## src/rtl/mem_stage_pkg.sv

```systemverilog
// Shared constants, FSM state type and control-word helpers for the memory-access stage.
package mem_stage_pkg;

    localparam int CTRL_W      = 14;
    localparam int CTRL_MEM_RD = 3;
    localparam int CTRL_MEM_WR = 4;

    localparam logic [CTRL_W-1:0] BUBBLE = 14'b0;

    typedef enum logic [1:0] {
        IDLE   = 2'd0,
        ACCESS = 2'd1,
        RESP   = 2'd2
    } state_t;

    function automatic logic ctrl_is_mem(input logic [CTRL_W-1:0] ctrl);
        return ctrl[CTRL_MEM_RD] | ctrl[CTRL_MEM_WR];
    endfunction

endpackage

```

## src/rtl/mem_stage_if.sv

```systemverilog
// Handshaked data-memory port: the stage is the master, the memory the slave.
interface mem_stage_if #(
    parameter int ADDR_W = 12
);
    logic              req;
    logic              we;
    logic [ADDR_W-1:0] addr;
    logic [31:0]       wdata;
    logic              ack;
    logic [31:0]       rdata;

    modport master (output req, we, addr, wdata, input  ack, rdata);
    modport slave  (input  req, we, addr, wdata, output ack, rdata);
endinterface

```

## src/rtl/mem_timeout_counter.sv

```systemverilog
// Counts ACCESS cycles; expired flags the last cycle an access may still be acked.
module mem_timeout_counter #(
    parameter int TIMEOUT = 16
) (
    input  logic clock,
    input  logic reset,
    input  logic clear,
    input  logic count_en,
    output logic expired
);
    localparam int CW = (TIMEOUT > 1) ? $clog2(TIMEOUT) : 1;
    localparam logic [CW-1:0] LAST = CW'(TIMEOUT - 1);

    logic [CW-1:0] count;

    // Saturates at LAST so a stuck count_en cannot wrap back into range.
    always_ff @(posedge clock) begin
        if (reset || clear)
            count <= '0;
        else if (count_en && count != LAST)
            count <= count + CW'(1);
    end

    assign expired = (count == LAST);
endmodule

```

## src/rtl/register.sv

```systemverilog
// Generic pipeline register with load enable and synchronous active-high reset.
module register #(
    parameter int WIDTH = 32
) (
    input  logic             clock,
    input  logic             reset,
    input  logic             en,
    input  logic [WIDTH-1:0] d,
    output logic [WIDTH-1:0] q
);
    always_ff @(posedge clock) begin
        if (reset)
            q <= '0;
        else if (en)
            q <= d;
    end
endmodule

```

## src/rtl/mem_stage.sv

```systemverilog
// Memory-access stage: passes ALU ops straight to MW, runs loads/stores over the
// handshaked data port while stalling upstream, and squashes accesses that time out.
module mem_stage
    import mem_stage_pkg::*;
#(
    parameter int ADDR_W  = 12,
    parameter int TIMEOUT = 16
) (
    input  logic              clock,
    input  logic              reset,
    input  logic              xm_valid,
    input  logic [31:0]       xm_ALU_result,
    input  logic [31:0]       xm_store_data,
    input  logic [4:0]        xm_rd,
    input  logic [CTRL_W-1:0] xm_ctrl_signals,
    input  logic [31:0]       xm_PC_next,
    output logic              stall,
    mem_stage_if.master       dmem,
    output logic [31:0]       mw_ALU_result,
    output logic [31:0]       mw_data_read,
    output logic [31:0]       mw_PC_next,
    output logic [4:0]        mw_rd,
    output logic [CTRL_W-1:0] mw_ctrl_signals,
    output logic              mw_wren,
    output logic              mem_fault
);
    state_t      state;
    logic        req_q, fault_q, squashed_q;
    logic        is_mem_op, capture, ack_take, expired, tmo_clear, tmo_count;
    logic [31:0] addr_hold, wdata_hold, pc_hold, data_hold, data_next;
    logic [19:0] meta_hold;
    logic [4:0]  rd_hold;
    logic [CTRL_W-1:0] ctrl_hold;
    logic        we_hold;

    assign is_mem_op = xm_valid && ctrl_is_mem(xm_ctrl_signals);
    assign capture   = (state == IDLE) && is_mem_op;
    assign ack_take  = (state == ACCESS) && dmem.ack;
    assign tmo_clear = (state != ACCESS);
    assign tmo_count = (state == ACCESS);

    // The write bit alone decides direction, so RD+WR together behaves as a store.
    register #(.WIDTH(32)) u_addr_hold  (.clock, .reset, .en(capture), .d(xm_ALU_result), .q(addr_hold));
    register #(.WIDTH(32)) u_wdata_hold (.clock, .reset, .en(capture), .d(xm_store_data), .q(wdata_hold));
    register #(.WIDTH(32)) u_pc_hold    (.clock, .reset, .en(capture), .d(xm_PC_next),    .q(pc_hold));
    register #(.WIDTH(20)) u_meta_hold  (.clock, .reset, .en(capture),
                                         .d({xm_ctrl_signals[CTRL_MEM_WR], xm_ctrl_signals, xm_rd}),
                                         .q(meta_hold));
    assign {we_hold, ctrl_hold, rd_hold} = meta_hold;

    assign data_next = we_hold ? 32'h0 : dmem.rdata;
    register #(.WIDTH(32)) u_data_hold  (.clock, .reset, .en(ack_take), .d(data_next), .q(data_hold));

    mem_timeout_counter #(.TIMEOUT(TIMEOUT)) u_timeout (
        .clock, .reset, .clear(tmo_clear), .count_en(tmo_count), .expired
    );

    always_ff @(posedge clock) begin
        if (reset) begin
            state      <= IDLE;
            req_q      <= 1'b0;
            fault_q    <= 1'b0;
            squashed_q <= 1'b0;
        end else begin
            unique case (state)
                IDLE: begin
                    if (is_mem_op) begin
                        state      <= ACCESS;
                        req_q      <= 1'b1;
                        squashed_q <= 1'b0;
                    end
                end
                ACCESS: begin
                    if (dmem.ack) begin
                        state <= RESP;
                        req_q <= 1'b0;
                    end else if (expired) begin
                        state      <= RESP;
                        req_q      <= 1'b0;
                        fault_q    <= 1'b1;
                        squashed_q <= 1'b1;
                    end
                end
                RESP:    state <= IDLE;
                default: state <= IDLE;
            endcase
        end
    end

    assign dmem.req   = req_q & ~reset;
    assign dmem.we    = req_q & we_hold & ~reset;
    assign dmem.addr  = addr_hold[ADDR_W-1:0];
    assign dmem.wdata = wdata_hold;
    assign mem_fault  = fault_q & ~reset;

    // Bubbles (all-zero MW inputs) are written while a memory op is in flight.
    always_comb begin
        stall           = 1'b0;
        mw_wren         = 1'b0;
        mw_ALU_result   = '0;
        mw_data_read    = '0;
        mw_PC_next      = '0;
        mw_rd           = '0;
        mw_ctrl_signals = BUBBLE;
        if (!reset) begin
            mw_wren = 1'b1;
            unique case (state)
                IDLE: begin
                    if (is_mem_op) begin
                        stall = 1'b1;
                    end else begin
                        mw_ALU_result   = xm_ALU_result;
                        mw_PC_next      = xm_PC_next;
                        mw_rd           = xm_rd;
                        mw_ctrl_signals = xm_valid ? xm_ctrl_signals : BUBBLE;
                    end
                end
                ACCESS: stall = 1'b1;
                RESP: begin
                    mw_ALU_result   = addr_hold;
                    mw_PC_next      = pc_hold;
                    mw_rd           = rd_hold;
                    mw_ctrl_signals = squashed_q ? BUBBLE : ctrl_hold;
                    mw_data_read    = squashed_q ? 32'h0 : data_hold;
                end
                default: ;
            endcase
        end
    end
endmodule

```

## src/flat_wrapper.sv

```systemverilog
// flat-port wrapper written by rule: the top's interface ports become plain ports
module mem_stage_flat import mem_stage_pkg::*;
#(
    parameter int ADDR_W  = 12,
    parameter int TIMEOUT = 16
)
  (clock, reset, xm_valid, xm_ALU_result, xm_store_data, xm_rd, xm_ctrl_signals, xm_PC_next, stall, mw_ALU_result, mw_data_read, mw_PC_next, mw_rd, mw_ctrl_signals, mw_wren, mem_fault, dmem_req, dmem_we, dmem_addr, dmem_wdata, dmem_ack, dmem_rdata);
  mem_stage_if #(.ADDR_W(ADDR_W)) dmem_i ();
  input  logic clock;
  input  logic reset;
  input  logic xm_valid;
  input  logic [31:0] xm_ALU_result;
  input  logic [31:0] xm_store_data;
  input  logic [4:0] xm_rd;
  input  logic [CTRL_W-1:0] xm_ctrl_signals;
  input  logic [31:0] xm_PC_next;
  output logic stall;
  output logic [31:0] mw_ALU_result;
  output logic [31:0] mw_data_read;
  output logic [31:0] mw_PC_next;
  output logic [4:0] mw_rd;
  output logic [CTRL_W-1:0] mw_ctrl_signals;
  output logic mw_wren;
  output logic mem_fault;
  output wire logic [$bits(dmem_i.req)-1:0] dmem_req;
  output wire logic [$bits(dmem_i.we)-1:0] dmem_we;
  output wire logic [$bits(dmem_i.addr)-1:0] dmem_addr;
  output wire logic [$bits(dmem_i.wdata)-1:0] dmem_wdata;
  input wire logic [$bits(dmem_i.ack)-1:0] dmem_ack;
  input wire logic [$bits(dmem_i.rdata)-1:0] dmem_rdata;
  assign dmem_req = dmem_i.req;
  assign dmem_we = dmem_i.we;
  assign dmem_addr = dmem_i.addr;
  assign dmem_wdata = dmem_i.wdata;
  assign dmem_i.ack = dmem_ack;
  assign dmem_i.rdata = dmem_rdata;
  mem_stage #(.ADDR_W(ADDR_W), .TIMEOUT(TIMEOUT)) u_core (.clock(clock), .reset(reset), .xm_valid(xm_valid), .xm_ALU_result(xm_ALU_result), .xm_store_data(xm_store_data), .xm_rd(xm_rd), .xm_ctrl_signals(xm_ctrl_signals), .xm_PC_next(xm_PC_next), .stall(stall), .dmem(dmem_i), .mw_ALU_result(mw_ALU_result), .mw_data_read(mw_data_read), .mw_PC_next(mw_PC_next), .mw_rd(mw_rd), .mw_ctrl_signals(mw_ctrl_signals), .mw_wren(mw_wren), .mem_fault(mem_fault));
endmodule
```

## config.mk

```make
export PLATFORM = asap7
export DESIGN_NAME = mem_stage_flat
export DESIGN_NICKNAME = d
export VERILOG_FILES = /design/src/rtl/mem_stage_pkg.sv /design/src/rtl/mem_stage_if.sv /design/src/rtl/mem_timeout_counter.sv /design/src/rtl/register.sv /design/src/rtl/mem_stage.sv /design/src/flat_wrapper.sv
export SDC_FILE = /design/constraint.sdc
export NUM_CORES = 1
export LEC_CHECK = 0
export BUFFER_PORTS_ARGS = -buffer_cell BUFx4_ASAP7_75t_R
export CAP_MARGIN = 0
export CORE_UTILIZATION = 39
export CORNER = WC
export CTS_CLUSTER_DIAMETER = 8
export DETAILED_ROUTE_END_ITERATION = 10
export HOLD_SLACK_MARGIN = 5.0
export PLACE_DENSITY = 0.62
export SYNTH_ARGS = -nofsm -noshare
export SYNTH_HDL_FRONTEND = slang
export SYNTH_SLANG_ARGS = --single-unit
```

## constraint.sdc

```tcl
# times in ps, capacitances in fF
create_clock -name clock -period 432 [get_ports clock]
set_input_delay 21.6 -clock clock [delete_from_list [all_inputs] [get_ports clock]]
set_output_delay 21.6 -clock clock [all_outputs]
set_load 1 [all_outputs]
```

## After elaboration in Yosys (flattened, before gate mapping)

Index checks and enable logic that the tools add are counted.

| word-level totals | value |
|---|---|
| register bits after elaboration | 157 |
| output and inout port bits | 164 |
| logic and storage cells | 72 |

| operators by class | value |
|---|---|
| add/sub/neg operators | 1 |
| equality and inequality tests | 9 |
| mux-type cells | 34 |
| bitwise operators | 7 |
| reduce and logical (&&, ||, !) cells | 11 |

Operators by type and width:

| kind | count |
|---|---|
| $mux W32 | 8 |
| $pmux W32 S2 | 2 |
| $mux W14 | 4 |
| $pmux W14 S2 | 1 |
| $mux W5 | 2 |
| $pmux W5 S2 | 1 |
| $mux W1 | 9 |
| $mux W2 | 3 |
| $ne A2 B1 Y1 const B | 3 |
| $pmux W1 S2 | 3 |
| $reduce_and A3 Y1 | 2 |
| $add A4 B1 Y4 const B | 1 |
| $and A1 B1 Y1 | 4 |
| $eq A4 B4 Y1 const B | 1 |
| $logic_and A1 B1 Y1 | 4 |
| $ne A4 B4 Y1 const B | 1 |
| $pmux W2 S2 | 1 |
| $reduce_and A4 Y1 | 1 |
| $ne A3 B2 Y1 const B | 1 |
| $eq A2 B1 Y1 const B | 1 |
| $eq A2 B2 Y1 const B | 1 |
| $logic_not A2 Y1 | 1 |
| $ne A2 B2 Y1 const B | 1 |
| $not A1 Y1 | 2 |
| other kinds (4) | 4 |

## Depth between registers and ports, before layout

| logic depth | value |
|---|---|
| depth after elaboration | 5 |
| gate-level depth with buffers | 6 |

## By module

Synthesis repeated with hierarchy kept, for this count alone.

| unflattened totals | value |
|---|---|
| cell total of the unflattened synthesis | 1052 |
| area, all modules | 130.826 um2 |

Modules (own cells, without submodules):

| module | times used | cells each | area an instance (um2) | sequential area each (um2) |
|---|---|---|---|---|
| register (u_core.u_addr_hold ...) | 4 | 171 | 22.016 | 9.331 |
| mem_stage | 1 | 238 | 26.579 | 1.458 |
| register (u_core.u_meta_hold) | 1 | 106 | 13.209 | 5.832 |
| mem_timeout_counter | 1 | 24 | 2.974 | 1.166 |

## Least setup slack after synthesis

OpenSTA, ideal clock, no wires.

| timing | value |
|---|---|
| path type | register to register |
| start point | reg u_core.state[0] |
| end point | reg u_core.u_meta_hold.q[8] |
| library setup time | 27.3 ps |
| arrival time | 308.2 ps |
| required time | 404.7 ps |
| path slack | 96.5 ps |
| stages on the path, launching flop included | 7 |
| buffers on the path | 3 |
| path through | DFFHQNx1 BUFx3 AND3x4 AOI21x1 BUFx4f AO32x1 BUFx3 |

| between the ends | value |
|---|---|
| longest elaborated chain between the ends | 2 |

Ends and longest elaborated chain:

| what | RTL line | source |
|---|---|---|
| from (decl) | mem_stage.sv:27 | `state_t state;` |
| from (signal assigned) | mem_stage.sv:60 | `state <= IDLE;` |
| from (signal assigned) | mem_stage.sv:68 | `state <= ACCESS;` |
| from (signal assigned) | mem_stage.sv:75 | `state <= RESP;` |
| $logic_not A2 Y1 | mem_stage.sv:37 | `assign capture = (state == IDLE) && is_mem_op;` |
| $logic_and A1 B1 Y1 | mem_stage.sv:37 |  |
| to (signal assigned) | register.sv:13 | `q <= '0;` |
| to (signal assigned) | register.sv:15 | `q <= d;` |
| to (decl) | register.sv:9 | `output logic [WIDTH-1:0] q` |

Every way passes these cells.
A chain may end at the register's enable or synchronous reset.

## Final worst setup path

| timing | value |
|---|---|
| start point | reg u_core.state[0] |
| end point | out mw_PC_next[9] |

| between the ends | value |
|---|---|
| longest elaborated chain between the ends | 3 |
| elaborated cells on any way between the ends | 4 |
| classes of those cells | eq/ne (1); mux (2); reduce/logical (1) |

Ends and longest elaborated chain:

| what | RTL line | source |
|---|---|---|
| $eq A2 B2 Y1 / $logic_not A2 Y1 (equally long branches) | mem_stage.sv:107 | `unique case (state)` |
| $pmux W32 S2 (*) | mem_stage.sv:107 |  |
| $mux W32 (*) | mem_stage.sv:105 | `if (!reset) begin` |
| to (decl) | flat_wrapper.sv:20 | `output logic [31:0] mw_PC_next;` |

Mark *: on every way between the ends. The rest lies on a longest branch, timed or not.

==> results.json <==
{
  "finalNetCount": 1747,
  "internal_power_w": 0.000693,
  "gp_congestion": 0.545,
  "gr-total-overflow": 0,
  "cp.arrival_ps": 467,
  "seqCellArea_sq_um": 45.5,
  "dpl.cell_count": 1281,
  "grt_pass1_vias": 10300,
  "portBuffers": 314,
  "postRouteWirelength_mm": 3.59,
  "fin_crit_sh_pct": 113,
  "row_count": 64,
  "max_slew_margin_pct": 44.4,
  "diodes": 0,
  "power_density_mw_per_mm2": 4970,
  "coreArea_sq_um": 300,
  "drcViolationCount": 0,
  "layout_common_cells": "BUFx2 (421), BUFx4 (294), DFFHQNx1 (154)",
  "synth_top_area_cell": "DFFHQNx1",
  "dieHeight_microns": 19.4,
  "worstSetupPathType": "reg -> out",
  "synthDistinctLibCells": 26,
  "finalHoldViolCount": 0,
  "synth_area_sq_um": 118,
  "viasPerCell": 6.59,
  "synthTopCellsByArea": "DFFHQNx1 (38%), AND3x1 (11%), OA21x2 (9.2%)",
  "antenna_left": 0,
  "cp_max_fo": 16,
  "detailedRoute.firstPassIterationCount": 4,
  "tns_ps": -5398,
  "cts_root_buf": "BUFx4",
  "whs_ps": 10.8,
  "worst_clock_skew_ps": 7.84,
  "fmax_mhz": 2050,
  "comb_power_share_pct": 23.8,
  "ir_worst_vdd_v": 0.00224,
  "multi_input_area_sq_um": 58.5,
  "crit_path_end_kind": "output port",
  "maxSlewViolCount": 0,
  "initial_utilization_pct": 39.5,
  "clk_latency_ps": 124,
  "p_sw_share_pct": 26.4,
  "hp-class": "in -> reg",
  "outcome": "finished with violations",
  "synth.net_count": 1072,
  "synth_flop_cell": "DFFHQNx1",
  "grt_max_degree": 66,
  "maxCapViolations": 0,
  "syn2layout_area_growth_pct": 60.9,
  "boundaryPins": 315,
  "avgRoutedWirePerCell_microns": 2.07,
  "first_iter_violations": 184,
  "cts_buffers": 17,
  "drive_gt1_share_pct": 65.1,
  "ys_seq_area_share_pct": 38.5,
  "power.leakage_nw": 2970,
  "tightest_slew_ps": 178,
  "setup_viol": 116,
  "grt_usage_pct": 10.7,
  "wl_m2_mm": 1.37,
  "timing.final.ws_setup_ps": -56.1,
  "startpoint_type": "flip-flop",
  "rsz0062_at_grt": "true",
  "dieArea_sq_um": 377,
  "clockPowerShare_pct": 37.0,
  "htreeDepth": 4,
  "power_frac_seq_pct": 39.2,
  "clockBufferDepth": 2,
  "route.m3.wl_mm": 1.74,
  "final_common_cell": "BUFx2",
  "synth_top_cell_area_share_pct": 38.5,
  "dpl.hpwl_mm": 2.18,
  "cts_tree": "built",
  "p_switching_w": 0.000250,
  "route.vias.total": 11500,
  "yosysWarnings": 1,
  "violations": "negative setup slack",
  "ys_seq_elements": 156,
  "avgSynthCellArea_sq_um": 0.128,
  "final_cells": 1737,
  "fillers": 1413,
  "min_period_ps": 488,
  "clock_sinks": 156,
  "async_reset_ff_share_pct": 0,
  "critPathRequiredTime_ps": 410,
  "m4WireLength_microns": 323,
  "grt_pass1_wl_mm": 5.27,
  "syn_inst": 921,
  "die_width_microns": 19.4,
  "path_clk_slew_ps": 25
}
==> layer usage <==
metal  part of all wire, %  track usage, %  up-vias
M1                       -               -     4546
M2                      38            24.3     5972
M3                      48            21.0      736
M4                     9.0            3.65      200
M5                     4.6            3.39        0
M6                       0               0        0
M7                       0               0        -
==> what timing repair did <==
action,in CTS,in global routing
hold endpoints to repair,149,90
pin swaps,2,8
resized for setup,63,46
hold buffers,267,145
endpoints found under the setup margin,116,154
gates cloned,3,0
setup buffers,8,2
==> path summary, 6_finish.rpt <==
kind | endpoint | startpoint | depth (start not counted) | slack (ps)
setup reg to reg | u_core.u_data_hold.q[14]$_SDFFE_PP0P_ | u_core.state[1]$_SDFFE_PP0P_ | 5 | 7
hold / removal | u_core.u_data_hold.q[1]$_SDFFE_PP0P_ | dmem_rdata[1] | 4 | 11
setup / recovery | mw_PC_next[9] | u_core.state[0]$_SDFFE_PP0P_ | 5 | -56
hold reg to reg | u_core.u_meta_hold.q[8]$_SDFFE_PP0P_ | u_core.u_meta_hold.q[8]$_SDFFE_PP0P_ | 2 | 94
==> power by group through the flow <==
stage | Combinational, W | Clock, W | Sequential (W)
finish | 0.000225 | 0.000350 | 0.000371
global route | 0.000235 | 0.000364 | 0.000371
CTS | 0.000204 | 0.000354 | 0.000371
detailed placement | 0.000166 | 0 | 0.000382
global placement | 0.000166 | 0 | 0.000382
floorplan | 0.000101 | 0 | 0.000381
==> sequential cells by signal (all words and copies together) (netlist names) <==
signal                  count
u_core.u_addr_hold.q       32
u_core.u_data_hold.q       32
u_core.u_pc_hold.q         32
u_core.u_wdata_hold.q      32
u_core.u_meta_hold.q       19
u_core.u_timeout.count      4
u_core.state                2
u_core.fault_q              1
u_core.req_q                1
u_core.squashed_q           1
==> worst max-delay path, stage by stage, from the launching register on <==
cell      delay (ps)
DFFHQNx3         126
AND2x6            59
BUFx6f            40
AND3x1            32
OA21x2            37
BUFx4             41
==> Yosys cell counts, types with 5 or more instances <==
library cell,n
BUFx2,85
AO22x2,55
AND5x1,33
BUFx6f,5
DFFHQNx1,156
OA31x2,32
AND3x1,142
AND2x2,37
AO22x1,70
OA21x2,107
BUFx3,20
INVx1,154
==> cells by family after synthesis <==
| logic type | Yosys count | share of synthesized area [%] |
|---|---|---|
| buffers and inverters | 266 | 13.2 |
| and+or+nand+nor | 229 | 18.1 |
| DFF | 156 | 38.5 |
| AOI/OAI and AO/OA | 270 | 30.3 |
==> stage by stage <==
step           util (%)  setup slack, ps  instance area [sq um]  total power [W]
5_1_grt            63.5            -69.3                    190         0.000970
3_3_place_gp       49.6             48.8                    149         0.000548
2_1_floorplan         -             96.5                    118         0.000483
4_1_cts            59.5            -53.3                    178         0.000929
3_5_place_dp       49.6             49.0                    149         0.000548
6_report           63.5            -56.1                    190         0.000946
==> area by class of cell <==
class	instances	area share [%]
Clock buffer	21	2.45
Clock inverter	11	1.32
Inverter	155	3.63
Multi-Input combinational cell	500	30.8
Sequential cell	156	23.9
Tap cell	128	1.96
Timing Repair Buffer	766	36.0
(Power assumes the default switching activity.)
